===== src/rtl/cascade_counter_pkg.sv =====
// cascade_counter_pkg
// Shared constants and helpers for the cascade_counter block:
//   - DEF_W / DEF_STAGES / DEF_MODS : default geometry (hours:minutes:seconds)
//   - DIR_UP / DIR_DOWN             : count direction encodings
//   - stage_slice()                 : extract stage i from a packed STAGES*W vector
package cascade_counter_pkg;

    localparam int DEF_W      = 6;
    localparam int DEF_STAGES = 3;
    // Stage 0 (seconds) sits in the low bits, stage 2 (hours) in the high bits.
    localparam logic [DEF_STAGES*DEF_W-1:0] DEF_MODS = {6'd24, 6'd60, 6'd60};

    localparam logic DIR_UP   = 1'b1;
    localparam logic DIR_DOWN = 1'b0;

    // Returns the w-bit field at [idx*w +: w] of a vector zero-extended to 1024 bits.
    function automatic logic [31:0] stage_slice(input logic [1023:0] vec,
                                                input int idx, input int w);
        logic [1023:0] sh;
        logic [1023:0] mask;
        mask = (1024'(1) << w) - 1024'(1);
        sh   = (vec >> (idx * w)) & mask;
        return sh[31:0];
    endfunction

endpackage


===== src/rtl/cascade_counter_mod_stage.sv =====
// mod_stage
// One W-bit modulo-MOD up/down counter stage.
//   clk, reset : clock, synchronous active-high reset (value -> 0)
//   step       : advance one position this edge
//   dir        : DIR_UP / DIR_DOWN
//   value      : registered stage value, always in 0..MOD-1
//   term       : stage is at its terminal value for the current direction
module mod_stage
    import cascade_counter_pkg::*;
#(
    parameter int W   = DEF_W,
    parameter int MOD = 60
) (
    input  logic         clk,
    input  logic         reset,
    input  logic         step,
    input  logic         dir,
    output logic [W-1:0] value,
    output logic         term
);

    localparam logic [W-1:0] TOP = W'(MOD - 1);

    logic [W-1:0] val_q;
    logic [W-1:0] val_d;

    always_comb begin
        term  = (dir == DIR_UP) ? (val_q == TOP) : (val_q == '0);
        val_d = val_q;
        if (step) begin
            if (dir == DIR_UP) val_d = term ? '0  : val_q + W'(1);
            else               val_d = term ? TOP : val_q - W'(1);
        end
    end

    always_ff @(posedge clk) begin
        if (reset) val_q <= '0;
        else       val_q <= val_d;
    end

    assign value = val_q;

endmodule


===== src/rtl/cascade_counter.sv =====
// cascade_counter
// Chain of up/down modulo counters with ripple carry/borrow, plus a one-cycle
// wrap pulse when the whole chain rolls over. Optional adjust mode (macro
// CASCADE_COUNTER_ADJUST_EN) steps a single stage with no carry.
//   clk, reset      : clock, synchronous active-high reset
//   en              : count tick
//   updown          : 1 = up, 0 = down
//   adj_mode        : freeze counting, enable adjust inputs
//   adj_sel         : stage to adjust
//   adj_up/adj_down : step selected stage +1/-1 within its own modulus
//   count           : packed stage values (stage 0 in low bits)
//   wrap            : registered full-chain wrap pulse
module cascade_counter
    import cascade_counter_pkg::*;
#(
    parameter int                    STAGES = DEF_STAGES,
    parameter int                    W      = DEF_W,
    parameter logic [STAGES*W-1:0]   MODS   = DEF_MODS,
    localparam int                   SEL_W  = (STAGES > 1) ? $clog2(STAGES) : 1
) (
    input  logic                clk,
    input  logic                reset,
    input  logic                en,
    input  logic                updown,
    input  logic                adj_mode,
    input  logic [SEL_W-1:0]    adj_sel,
    input  logic                adj_up,
    input  logic                adj_down,
    output logic [STAGES*W-1:0] count,
    output logic                wrap
);

    logic              cnt_step;
    logic              dir;
    logic [STAGES:0]   carry;
    logic [STAGES-1:0] term;
    logic [STAGES-1:0] step;
    logic [STAGES-1:0] adj_step;
    logic              wrap_q;
    logic              wrap_d;

`ifdef CASCADE_COUNTER_ADJUST_EN
    assign cnt_step = en & ~adj_mode;
    // During adjust the selected stage follows the adjust direction; the carry
    // chain is idle so its terminal flags are only used for in-stage wrap.
    assign dir      = adj_mode ? adj_up : updown;
`else
    logic unused_adj;
    assign unused_adj = ^{adj_mode, adj_sel, adj_up, adj_down};
    assign cnt_step   = en;
    assign dir        = updown;
`endif

    assign carry[0] = cnt_step;

    for (genvar i = 0; i < STAGES; i++) begin : g_stage
        // A modulus of 2^W does not fit in a W-bit field and is encoded as 0.
        localparam int MOD_RAW = int'(stage_slice(1024'(MODS), i, W));
        localparam int MOD_I   = (MOD_RAW == 0) ? (2 ** W) : MOD_RAW;

`ifdef CASCADE_COUNTER_ADJUST_EN
        assign adj_step[i] = adj_mode & (adj_up ^ adj_down) & (adj_sel == SEL_W'(i));
`else
        assign adj_step[i] = 1'b0;
`endif

        assign carry[i+1] = carry[i] & term[i];
        assign step[i]    = carry[i] | adj_step[i];

        mod_stage #(
            .W   (W),
            .MOD (MOD_I)
        ) u_stage (
            .clk   (clk),
            .reset (reset),
            .step  (step[i]),
            .dir   (dir),
            .value (count[i*W +: W]),
            .term  (term[i])
        );
    end

    // carry[STAGES] is a step with every stage terminal: the chain wraps.
    assign wrap_d = carry[STAGES];

    always_ff @(posedge clk) begin
        if (reset) wrap_q <= 1'b0;
        else       wrap_q <= wrap_d;
    end

    assign wrap = wrap_q;

endmodule


===== config.mk =====
export PLATFORM = asap7
export DESIGN_NAME = cascade_counter
export DESIGN_NICKNAME = d
export VERILOG_FILES = /design/src/rtl/cascade_counter_pkg.sv /design/src/rtl/cascade_counter_mod_stage.sv /design/src/rtl/cascade_counter.sv
export SDC_FILE = /design/constraint.sdc
export NUM_CORES = 1
export LEC_CHECK = 0
export ABC_AREA = 1
export ABC_CLOCK_PERIOD_IN_PS = 385
export BUFFER_PORTS_ARGS = -buffer_cell BUFx2_ASAP7_75t_R
export CAP_MARGIN = 20
export CELL_PAD_IN_SITES_DETAIL_PLACEMENT = 2
export CELL_PAD_IN_SITES_GLOBAL_PLACEMENT = 2
export CORE_AREA = 1.2 1.2 12.2 9.1
export CORNER = WC
export CTS_CLUSTER_SIZE = 20
export DETAILED_ROUTE_END_ITERATION = 8
export DIE_AREA = 0 0 13.4 10.3
export GPL_TIMING_DRIVEN = 0
export PLACE_DENSITY = 0.75
export SYNTH_ARGS = -nofsm -noshare
export SYNTH_HDL_FRONTEND = slang
export SYNTH_SLANG_ARGS = --single-unit

===== constraint.sdc =====
# times in ps, capacitances in fF
create_clock -name clk -period 385 [get_ports clk]
set_clock_uncertainty 10 [all_clocks]
set_input_delay 38.5 -clock clk [delete_from_list [all_inputs] [get_ports clk]]
set_output_delay 38.5 -clock clk [all_outputs]
set_load 10 [all_outputs]

# --- Word level (Yosys, flattened, before mapping) ---
# Index checks and enable logic that the tools add are counted.
# W data, S select, Z words.
word_totals:
  ff_bits: 19
  latch_bits: 0
  mem_bits_rw: 0
  romBits: 0
  output_inout_bits: 19
  wordCells: 31
  mem_count: 0
op_classes:
  add_sub_neg: 6
  mul: 0
  n_div: 0
  n_lt_le_gt_ge: 0
  n_eq_ne: 3
  shift: 0
  mux: 12
  n_bitwise: 3
  n_reduce_logical: 3
ops:
  columns: ["op", "n"]
  rows:
  - ["$mux W6", 9]
  - ["$add A6 B1 Y6 const B", 3]
  - ["$logic_not A6 Y1", 3]
  - ["$sub A6 B1 Y6 const B", 3]
  - ["$eq A6 B6 Y1 const B", 2]
  - ["$eq A6 B5 Y1 const B", 1]
  - ["$and A1 B1 Y1", 3]
  - ["$mux W1", 3]

# --- Logic depth before layout (Yosys ltp) ---
# Gate-level depths: netlist (run 1).
depth:
  depth_word: 5
  mapped_depth: 9
  mapped_depth_nobuf: 8

# --- Hierarchy ---
# From an unflattened synthesis (run 1), not the netlist that was laid out.
unflattened:
  cells_unflattened: 227
  hier_area_um2: 28.066
modules_own_cells:
  columns: ["module", "n_inst", "cells_each", "area_per_inst_um2", "seq_area_each_um2"]
  rows:
  - ["mod_stage at g_stage[0].u_stage ...", 2, 74, 9.054, 1.750]
  - ["mod_stage at g_stage[2].u_stage", 1, 71, 8.908, 1.750]
  - ["cascade_counter", 1, 8, 1.050, 0.292]

# --- Worst setup path before layout (run 1) ---
# OpenSTA, ideal clock, no wires.
synth_timing:
  path_type: "register to register"
  startpoint: "reg g_stage[0].u_stage.val_q[0]"
  endpoint: "reg g_stage[2].u_stage.val_q[5]"
  arrival_ps: 364.5
  required_time_ps: 345.0
  setup_slack_ps: -19.5
  stages_incl_launch_ff: 9
  path_buffers: 0
  path_cell_list: "DFFHQNx1 NOR2x2 NAND2x2 OAI21x1 NAND2x2 NOR2x2 NAND2x2 OAI21x1 NOR2x2"
synth_between:
  elab_chain_cells: 4
  elab_cells_between_ends: 5
  classes_between: "eq/ne (1); mux (1); bitwise (2); reduce/logical (1)"
synth_rtl:
  columns: ["element", "line_no", "text"]
  rows:
  - ["from (decl)", "cascade_counter_mod_stage.sv:24", "logic [W-1:0] val_q;"]
  - ["from (signal assigned)", "cascade_counter_mod_stage.sv:38", "else val_q <= val_d;"]
  - ["$eq A6 B6 Y1 or $logic_not A6 Y1 (tied branches)", "cascade_counter_mod_stage.sv:28", "term = (dir == DIR_UP) ? (val_q == TOP) : (val_q == '0);"]
  - ["$mux W1 *", "cascade_counter_mod_stage.sv:28", null]
  - ["$and A1 B1 Y1 * (2 in series)", "cascade_counter.sv:67", "assign carry[i+1] = carry[i] & term[i];"]
  - ["to (signal assigned)", "cascade_counter_mod_stage.sv:38", null]
  - ["to (decl)", "cascade_counter_mod_stage.sv:24", null]
# Mark *: on every way between the ends. The rest lies on a longest branch, timed or not.
# A chain may end at the register's enable or synchronous reset.

# --- Final worst setup path (run 1) ---
layout_timing:
  startpoint: "reg g_stage[1].u_stage.val_q[0]"
  endpoint: "reg g_stage[2].u_stage.val_q[5]"
layout_between:
  elab_chain_cells: 3
  elab_cells_between_ends: 4
  classes_between: "eq/ne (1); mux (1); bitwise (1); reduce/logical (1)"
layout_rtl:
  columns: ["element", "line_no"]
  rows:
  - ["from (decl)", "cascade_counter_mod_stage.sv:24"]
  - ["from (signal assigned)", "cascade_counter_mod_stage.sv:38"]
  - ["$eq A6 B6 Y1 or $logic_not A6 Y1 (tied branches)", "cascade_counter_mod_stage.sv:28"]
  - ["$mux W1 *", "cascade_counter_mod_stage.sv:28"]
  - ["$and A1 B1 Y1 *", "cascade_counter.sv:67"]
# Marked as above.

==> results.json, run 1 <==
{
  "fin_crit_ps": 381,
  "cp.arrival_ps": 445,
  "rsz0062_at_grt": "true",
  "worst_setup_path_end_kind": "flop",
  "syn_inst": 211,
  "synthDistinctLibCells": 28,
  "numCtsBuffers": 3,
  "synth-seq-area-share": 0.225,
  "cts_max_level": 1,
  "m3_length_um": 255,
  "grt-ovfl-total": 0,
  "drv_slew": 0,
  "powerDensity_mw_per_mm2": 5030,
  "hold_depth": 3,
  "synth_xor_area_frac": 0.0522,
  "first_iter_violations": 21,
  "yosysTopAreaCell": "DFFHQNx1",
  "avgViaCountPerCell": 5.95,
  "ys_top_cells_by_count": "NAND2x1 (34), AOI21x1 (24), INVx1 (24)",
  "path_max_fanout": 7,
  "startpoint_type": "flop",
  "critPathMaxStageDelay_ps": 104,
  "antenna_left": 0,
  "critPathMostFrequentCell": "NAND2x1",
  "yosys.area.top_type_share": 0.225,
  "placementRows": 28,
  "syn_area_per_cell_um2": 0.117,
  "crit_buf_inv": 0,
  "required_ps": 449,
  "io_buffers": 20,
  "timing.slew.headroom": 0.705,
  "final_cell_area_um2": 30.1,
  "synthFlopType": "DFFHQNx1",
  "area_delta_synth_final_pct": 22.3,
  "grt_max_degree": 12,
  "drive_gt1_frac": 0.405,
  "fp.dieH_um": 10.3,
  "clkLatencyLatePin_ps": 76,
  "r2r_cells": 8,
  "ios": 28,
  "gp_congestion": 0.521,
  "cp_slowest_cell": "DFFHQNx1",
  "wl_m4_um": 17,
  "cts-root-buf": "BUFx4",
  "path_class": "reg -> reg",
  "drc": 0,
  "grt_pass1_vias": 1834,
  "postSynth.asyncResetShare": 0,
  "hold_viol": 0,
  "cts_max_path_buffers": 2,
  "top_layer": "M5",
  "synth_fp_nets": 220,
  "r2r_setup_slack_ps": 4,
  "dr.pass1.iters": 2,
  "nets": 269,
  "crit_family": "simple AND/OR/NAND/NOR gates",
  "min_path_type": "in -> reg",
  "synthSimpleGateAreaFrac": 0.332,
  "vias": 1875,
  "drt-m2-wl_um": 278,
  "worst_slew_pin_slew_ps": 94.3,
  "crit_chain": "NAND2x1 -> NOR2x1 -> NAND2x1 -> OAI21x1 -> NAND2x1 -> NOR2x2 -> AOI21x1 -> NOR2x2",
  "synth_compound_area_frac": 0.280,
  "drv_cap": 0,
  "hold_ws_ps": 2.65,
  "synth-seq-cells": 19,
  "cts.clk_slew.worst_paths_ps": 36,
  "grt_pass1_wl_um": 919,
  "synth_warnings": 1,
  "synthAdderAreaFrac": 0,
  "min_period_over_period": 0.989,
  "wl_per_cell_um": 1.80,
  "ir_worst_vdd_uv": 1630,
  "start_util": 0.298,
  "grt_util_all_layers": 0.0515,
  "core_area_um2": 82.5,
  "timing.fmax_mhz": 2630,
  "synthesis.area_um2": 24.6,
  "p_leak_nw": 366,
  "synth_comb_area_leader": "simple AND/OR/NAND/NOR gates",
  "cts_tree": "built",
  "clkSinkCount": 19,
  "ys_top_cells_by_area": "DFFHQNx1 (23%), NAND2x1 (12%), AOI21x1 (11%)",
  "place_area_um2": 27.7,
  "cp_num_cells": 8,
  "synth_most_common_cell": "NAND2x1",
  "antenna_cells": 0,
  "dp_hpwl_um": 417,
  "wl_um": 566,
  "dieArea_um2": 138,
  "outcome": "complete, no violations",
  "die-width_um": 13.4,
  "setup_viol": 0
}
==> worst min-delay path, cell delays in order <==
cell and delay, ps:
BUFx2 32, AO21x1 29, AOI21x1 12
==> cells by family after synthesis <==
family,after synthesis
flops,19
simple gates,79
xor+xnor,8
compound gates,64
buf+inv,41
==> power breakdown <==
group / leakage (nW) / total [mW] / internal [mW] / switching, mW
Clock: 9.19 / 0.0355 / 0.0195 / 0.0159
Combinational: 306 / 0.0638 / 0.0246 / 0.0389
Sequential: 50.6 / 0.0521 / 0.0495 / 0.00259
Total: 366 / 0.151 / 0.0936 / 0.0574
==> repair_timing <==
action                     CTS  global route
setup endpoints to repair   14            11
resized for setup            1             2
gates cloned                 0             0
hold endpoints to repair     1             0
hold buffers                 1             0
setup buffers               17             6
pin swaps                   15            11
==> path summary, 6_finish.rpt <==
path,startpoint,endpoint
setup / recovery,g_stage[1].u_stage.value[0],g_stage[2].u_stage.value[5]
hold / removal,reset,g_stage[1].u_stage.value[0]
setup reg to reg,g_stage[1].u_stage.value[0],g_stage[2].u_stage.value[5]
hold reg to reg,g_stage[2].u_stage.value[5],g_stage[2].u_stage.value[5]
==> layout by cell type (no fill, tap or decap), types with 3 or more instances in the layout <==
master / n
INVx1: 21
AOI21x1: 24
OA21x2: 10
BUFx4: 3
AND3x1: 3
NOR2x1: 16
NAND3x1: 5
NOR2x2: 5
INVx2: 8
AO21x1: 15
AND2x2: 5
NAND2x2: 5
XOR2x2: 8
DFFHQNx1: 19
OAI21x1: 14
BUFx3: 5
NAND2x1: 33
BUFx2: 45
==> state kept, by name, summed over array words and instances, names as in the netlist <==
name                   flops
g_stage.u_stage.value     18
wrap                       1
==> area by class of cell <==
| type | count | area [µm²] |
|---|---|---|
| plain buffers | 10 | 1.24 |
| clock buffers | 4 | 0.510 |
| fillers | 510 | 52.4 |
| inverters | 31 | 1.55 |
| multi-input cells | 151 | 16.4 |
| flip-flops and latches | 19 | 5.54 |
| well taps | 56 | 1.63 |
| repair buffers | 44 | 3.24 |
==> metrics by stage <==
step	setup TNS [ps]	setup slack, ps	instances	power [mW]	utilization
3_3_place_gp	-397	-56.6	287	0.112	0.336
3_5_place_dp	-423	-58.7	287	0.112	0.336
2_1_floorplan	-87.1	-18.3	211	0.104	-
4_1_cts	-22.7	-7.41	309	0.151	0.359
5_1_grt	-96.2	-12.6	315	0.157	0.365
6_report	0	4.38	315	0.151	0.365
==> metal layers <==
| layer | GRT usage | up-vias |
|---|---|---|
| M6 | 0 | 0 |
| M3 | 0.0939 | 48 |
| M2 | 0.132 | 1047 |
| M7 | 0 | - |
| M5 | 0.0126 | 0 |
| M1 | - | 766 |
| M4 | 0.0112 | 14 |
Note: power is estimated with default switching activity, not from simulation.
==> run 2: changes to the inputs <==
--- a/config.mk
+++ b/config.mk
@@ -17,7 +17,7 @@
 export DETAILED_ROUTE_END_ITERATION = 8
 export DIE_AREA = 0 0 13.4 10.3
 export GPL_TIMING_DRIVEN = 0
-export PLACE_DENSITY = 0.75
+export PLACE_DENSITY_LB_ADDON = 0.25
 export SYNTH_ARGS = -nofsm -noshare
 export SYNTH_HDL_FRONTEND = slang
 export SYNTH_SLANG_ARGS = --single-unit
==> run 2 against run 1 <==
Non-clock buffer count fell by 2. Fmax fell by 0.50%. Hold slack improved by 0.57 ps. Power fell by 0.34%.
==> results.json, run 2 (same netlist as run 1, synthesis figures left out) <==
{
  "antenna_cells": 0,
  "numCtsBuffers": 3,
  "r2r_cells": 8,
  "final_cell_mix": "BUFx2 (43), NAND2x1 (32), AOI21x1 (24)",
  "antenna_left": 0,
  "setup_viol": 0,
  "start_util": 0.298,
  "powerDensity_mw_per_mm2": 5030,
  "wl_per_cell_um": 1.76,
  "core_area_um2": 82.5,
  "r2r_setup_slack_ps": 2,
  "p_leak_nw": 367,
  "startpoint_type": "flop",
  "ir_worst_vdd_uv": 1320,
  "reg2reg_from": "g_stage[0].u_stage.value[0]",
  "drv_cap": 0,
  "layout_commonest_cell": "BUFx2",
  "worst_setup_path_end_kind": "flop",
  "first_iter_violations": 15,
  "dieArea_um2": 138,
  "drive_gt1_frac": 0.405,
  "final_cell_count_no_fill": 313,
  "cp.arrival_ps": 429,
  "min_path_type": "in -> reg",
  "fin_tns_setup_ps": 0,
  "area_delta_synth_final_pct": 22.0,
  "cts_tree": "built",
  "wl_um": 550,
  "grt_max_degree": 12,
  "avgViaCountPerCell": 5.77,
  "fin_crit_ps": 383,
  "cts-root-buf": "BUFx4",
  "grt_pass1_vias": 1837,
  "path_class": "reg -> reg",
  "hold_viol": 0,
  "outcome": "complete, no violations",
  "drv_slew": 0,
  "final_util": 0.364,
  "required_ps": 432,
  "placementRows": 28,
  "rsz0062_at_grt": "true",
  "crit_end": "g_stage[1].u_stage.value[1]",
  "timing.slew.headroom": 0.699,
  "drc": 0,
  "r2r-end": "g_stage[1].u_stage.value[1]",
  "dr.pass1.iters": 2,
  "largest_register_ffs": 18,
  "grt_util_all_layers": 0.0498,
  "grt_pass1_wl_um": 897,
  "setup.worst_path.start": "g_stage[0].u_stage.value[0]",
  "clkSinkCount": 19,
  "io_buffers": 20,
  "fp.dieH_um": 10.3,
  "cts.clk_slew.worst_paths_ps": 36,
  "cts_hold_buf": 0,
  "gp_congestion": 0.517,
  "dp.cells": 287,
  "timing.fmax_mhz": 2610,
  "dp_hpwl_um": 412,
  "path_max_fanout": 4,
  "die-width_um": 13.4,
  "ios": 28,
  "vias": 1807,
  "min_period_over_period": 0.994,
  "worst_slew_pin_slew_ps": 96.3,
  "grt-ovfl-total": 0,
  "cts_max_path_buffers": 2,
  "clkLatencyLatePin_ps": 76,
  "nets": 267,
  "cts_max_level": 1
}
==> run 2: per-layer routing <==
| layer | wire length, µm | part of all wire | vias to the layer above | global-route usage |
|---|---|---|---|---|
| M1 | - | - | 762 | - |
| M2 | 277 | 0.50 | 985 | 0.131 |
| M3 | 240 | 0.44 | 46 | 0.0865 |
| M4 | 18 | 0.033 | 14 | 0.0129 |
| M5 | 14 | 0.025 | 0 | 0.0123 |
| M6 | 0 | 0 | 0 | 0 |
| M7 | 0 | 0 | - | 0 |
==> run 2: cell type report <==
class | count | area (µm²)
Clock buffer | 4 | 0.510
Buffer | 10 | 1.24
Multi-Input combinational cell | 151 | 16.4
Inverter | 31 | 1.55
Timing Repair Buffer | 42 | 3.09
Sequential cell | 19 | 5.54
Fill cell | 521 | 52.5
Tap cell | 56 | 1.63
==> run 2: power breakdown <==
group          switching [mW]  leakage, nW  internal, mW
combinational          0.0385          307        0.0241
sequential            0.00275         50.6        0.0495
clock                  0.0161         9.19        0.0195
==> run 2: what timing repair did <==
action	4_1_cts	5_1_grt
endpoints found under the hold margin	0	0
pin swaps	14	10
endpoints found under the setup margin	14	13
gates resized for setup	1	3
setup buffers	18	4
==> run 2: worst min-delay path by stage <==
stage / slack, ps / end / cells past startpoint / from
final: 3 / g_stage[1].u_stage.value[0] / 3 / reset
after CTS: 2 / g_stage[1].u_stage.value[5] / 3 / reset
after global placement: 87 / g_stage[1].u_stage.value[1] / 1 / g_stage[1].u_stage.value[1]
after detailed placement: 89 / g_stage[1].u_stage.value[1] / 1 / g_stage[1].u_stage.value[1]
after floorplan: 42 / g_stage[0].u_stage.value[5] / 2 / reset
after global routing: 3 / g_stage[1].u_stage.value[0] / 3 / reset
==> run 2: stage by stage <==
| step | cell area (µm²) | hold slack, ps | total power [mW] | setup slack [ps] |
|---|---|---|---|---|
| final | 30.0 | 3.22 | 0.151 | 2.45 |
| after global placement | 27.7 | 86.7 | 0.112 | -60.2 |
| after CTS | 29.6 | 2.30 | 0.151 | -1.41 |
| after global routing | 30.0 | 3.48 | 0.156 | -8.36 |
| after floorplan | 24.6 | 41.7 | 0.104 | -18.3 |
| after detailed placement | 27.7 | 88.6 | 0.112 | -60.7 |
==> run 2: critical path, stage by stage, from the launching register on <==
cell and delay, ps:
DFFHQNx1 105, NOR2x2 36, NAND2x2 24, OAI21x1 38, NAND2x2 33, NOR2x2 30, BUFx3 35, AO21x1 34
AOI21x1 18
==> run 3: changes to the inputs <==
--- a/config.mk
+++ b/config.mk
@@ -5,17 +5,16 @@
 export SDC_FILE = /design/constraint.sdc
 export NUM_CORES = 1
 export LEC_CHECK = 0
-export ABC_AREA = 1
 export ABC_CLOCK_PERIOD_IN_PS = 385
 export BUFFER_PORTS_ARGS = -buffer_cell BUFx2_ASAP7_75t_R
 export CAP_MARGIN = 20
 export CELL_PAD_IN_SITES_DETAIL_PLACEMENT = 2
 export CELL_PAD_IN_SITES_GLOBAL_PLACEMENT = 2
-export CORE_AREA = 1.2 1.2 12.2 9.1
+export CORE_AREA = 1.2 1.2 11.6 8.7
 export CORNER = WC
 export CTS_CLUSTER_SIZE = 20
 export DETAILED_ROUTE_END_ITERATION = 8
-export DIE_AREA = 0 0 13.4 10.3
+export DIE_AREA = 0 0 12.8 9.9
 export GPL_TIMING_DRIVEN = 0
 export PLACE_DENSITY_LB_ADDON = 0.25
 export SYNTH_ARGS = -nofsm -noshare
==> run 3 against run 2 <==
The run now ends with setup timing unresolved. Setup slack worse by 19 ps. Fmax is 4.8% lower. Hold slack better by 2.7 ps. Largest power group unchanged. Synthesized cell count is 13% lower. Sequential power is 3% higher. Critical path depth is 1 lower. Largest cell class unchanged.
==> results.json, run 3 <==
{
  "cts_tree": "built",
  "clkLatencyLatePin_ps": 73,
  "final_cell_area_um2": 28.8,
  "worst_slack_ps": -17.0,
  "dp_slack_ps": -55.1,
  "hold_viol": 0,
  "largest_register_ffs": 18,
  "violations": "setup timing",
  "timing.slew.headroom": 0.687,
  "avgViaCountPerCell": 6.65,
  "min_path_type": "in -> reg",
  "synth-seq-area-share": 0.250,
  "drc": 0,
  "grt_pass1_wl_um": 969,
  "multi_input_area_um2": 14.4,
  "r2r_cells": 7,
  "rsz0062_at_grt": "true",
  "setup_viol": 14,
  "synth_fp_nets": 192,
  "cp.arrival_ps": 467,
  "min_period_over_period": 1.04,
  "core_area_um2": 75.2,
  "grt_pass1_vias": 1939,
  "powerDensity_mw_per_mm2": 5520,
  "final_cell_mix": "BUFx2 (46), AND3x1 (18), DFFHQNx1 (17)",
  "area_delta_synth_final_pct": 29.7,
  "layout_commonest_cell": "BUFx2",
  "place_area_um2": 25.7,
  "hold_ws_ps": 5.89,
  "fin_tns_setup_ps": -149,
  "synthesis.area_um2": 22.2,
  "drv_slew": 0,
  "antenna_cells": 0,
  "yosysTopAreaCell": "DFFHQNx1",
  "drv_cap": 0,
  "wl_um": 633,
  "outcome": "finished with violations",
  "cts-root-buf": "BUFx2",
  "fin_crit_ps": 402,
  "wl_per_cell_um": 2.19,
  "cts_max_path_buffers": 2,
  "ir_worst_vdd_uv": 1650,
  "n_fill_cell": 460,
  "synth_warnings": 1,
  "reg2reg_from": "g_stage[0].u_stage.value[4]",
  "nets": 245,
  "grt-ovfl-total": 0,
  "start_util": 0.295,
  "m3_length_um": 314,
  "placementRows": 27,
  "fp.dieH_um": 9.90,
  "clkSinkCount": 19,
  "die-width_um": 12.8,
  "antenna_left": 0,
  "path_class": "reg -> reg",
  "drive_gt1_frac": 0.515,
  "synth-seq-cells": 19,
  "cts_max_level": 1,
  "first_iter_violations": 13,
  "timing.fmax_mhz": 2490,
  "yosys.area.top_type_share": 0.250,
  "worst_setup_path_end_kind": "flop",
  "wl_m4_um": 23,
  "grt_util_all_layers": 0.0588,
  "hold_depth": 3,
  "grt_max_degree": 12,
  "dp_hpwl_um": 422,
  "path_max_fanout": 7,
  "dieArea_um2": 127,
  "required_ps": 450,
  "vias": 1922,
  "r2r-end": "g_stage[1].u_stage.value[5]",
  "numCtsBuffers": 3,
  "holdCritStartpoint": "reset",
  "ys_top_cells_by_count": "AND3x1 (19), DFFHQNx1 (19), INVx1 (19)",
  "p_leak_nw": 384,
  "synthDistinctLibCells": 36,
  "gp_congestion": 0.549,
  "holdPathEnd": "g_stage[2].u_stage.value[3]",
  "regArea_um2": 5.57,
  "worst_slew_pin_slew_ps": 100,
  "syn_inst": 183,
  "io_buffers": 20,
  "dr.pass1.iters": 2,
  "synthFlopType": "DFFHQNx1",
  "ys_top_cells_by_area": "DFFHQNx1 (25%), AND3x1 (7.5%), AO21x1 (5.1%)",
  "total_power_mw": 0.159,
  "syn_area_per_cell_um2": 0.121,
  "drt-m2-wl_um": 280,
  "postSynth.asyncResetShare": 0,
  "ios": 28,
  "r2r_setup_slack_ps": -17,
  "cts.clk_slew.worst_paths_ps": 62,
  "startpoint_type": "flop"
}
==> run 3: changes by cell type after synthesis, moves of 4 or more <==
cell and change:
OAI21x1 -9, AOI21x1 -21, OR3x1 +7, NAND2x2 -4, XNOR2x2 +6, NOR2x2 -4, XOR2x2 -6, OR4x1 +8
AND3x1 +16, INVx1 -5, NOR2x1 -8, NAND3x1 -5, NAND2x1 -28
==> run 3: logic make-up (layout without fill, tap and decap cells) <==
family	after synthesis	count (layout)	share of synthesized area
AO/OA/AOI/OAI	44	44	0.234
buffers and inverters	39	91	0.124
XOR/XNOR	8	8	0.0579
AND/OR/NAND/NOR	73	73	0.334
flip-flops	19	19	0.250
==> run 3: worst max-delay path by stage <==
stage          cells past startpoint                         from                          end
6_report                           7  g_stage[0].u_stage.value[4]  g_stage[1].u_stage.value[5]
5_1_grt                            7  g_stage[0].u_stage.value[4]  g_stage[1].u_stage.value[4]
4_1_cts                            6  g_stage[0].u_stage.value[1]  g_stage[2].u_stage.value[5]
3_5_place_dp                       7  g_stage[0].u_stage.value[2]  g_stage[2].u_stage.value[4]
3_3_place_gp                       7  g_stage[0].u_stage.value[2]  g_stage[2].u_stage.value[4]
2_1_floorplan                      7  g_stage[1].u_stage.value[4]  g_stage[2].u_stage.value[4]
==> run 3: repair_timing <==
action / in CTS / in global routing
hold buffers: 2 / 0
setup endpoints to repair: 13 / 16
pin swaps: 12 / 10
setup buffers: 24 / 6
gates resized for setup: 10 / 9
gates cloned: 0 / 0
hold endpoints to repair: 3 / 0
==> run 3: power by group <==
| part | internal (mW) | total (mW) | switching [mW] |
|---|---|---|---|
| clock | 0.0148 | 0.0310 | 0.0162 |
| sequential | 0.0508 | 0.0538 | 0.00297 |
| combinational | 0.0339 | 0.0740 | 0.0397 |
==> run 3: through the flow <==
step / cells / utilization
floorplan: 183 / -
global placement: 257 / 0.342
detailed placement: 257 / 0.342
CTS: 283 / 0.373
global route: 289 / 0.382
finish: 289 / 0.382
==> run 3: critical path, stage by stage (launching register included) <==
cell and delay (ps):
DFFHQNx1 91, BUFx6f 33, AND5x2 66, AND3x4 46, OAI21x1 38, BUFx3 42, AO21x1 32, OA211x2 48
==> run 3: final cells by class <==
cell class,instances,share of cell area
Buffer,12,0.0451
Clock buffer,4,0.0147
Inverter,23,0.0411
Multi-Input combinational cell,125,0.503
Sequential cell,19,0.194
Tap cell,54,0.0548
Timing Repair Buffer,52,0.148
==> run 3: metal layers <==
metal,GRT usage,vias to the layer above,share of wire
M1,-,749,-
M2,0.133,1093,0.44
M3,0.124,66,0.50
M4,0.0134,14,0.036
M5,0.0114,0,0.024
M6,0,0,0
M7,0,-,0
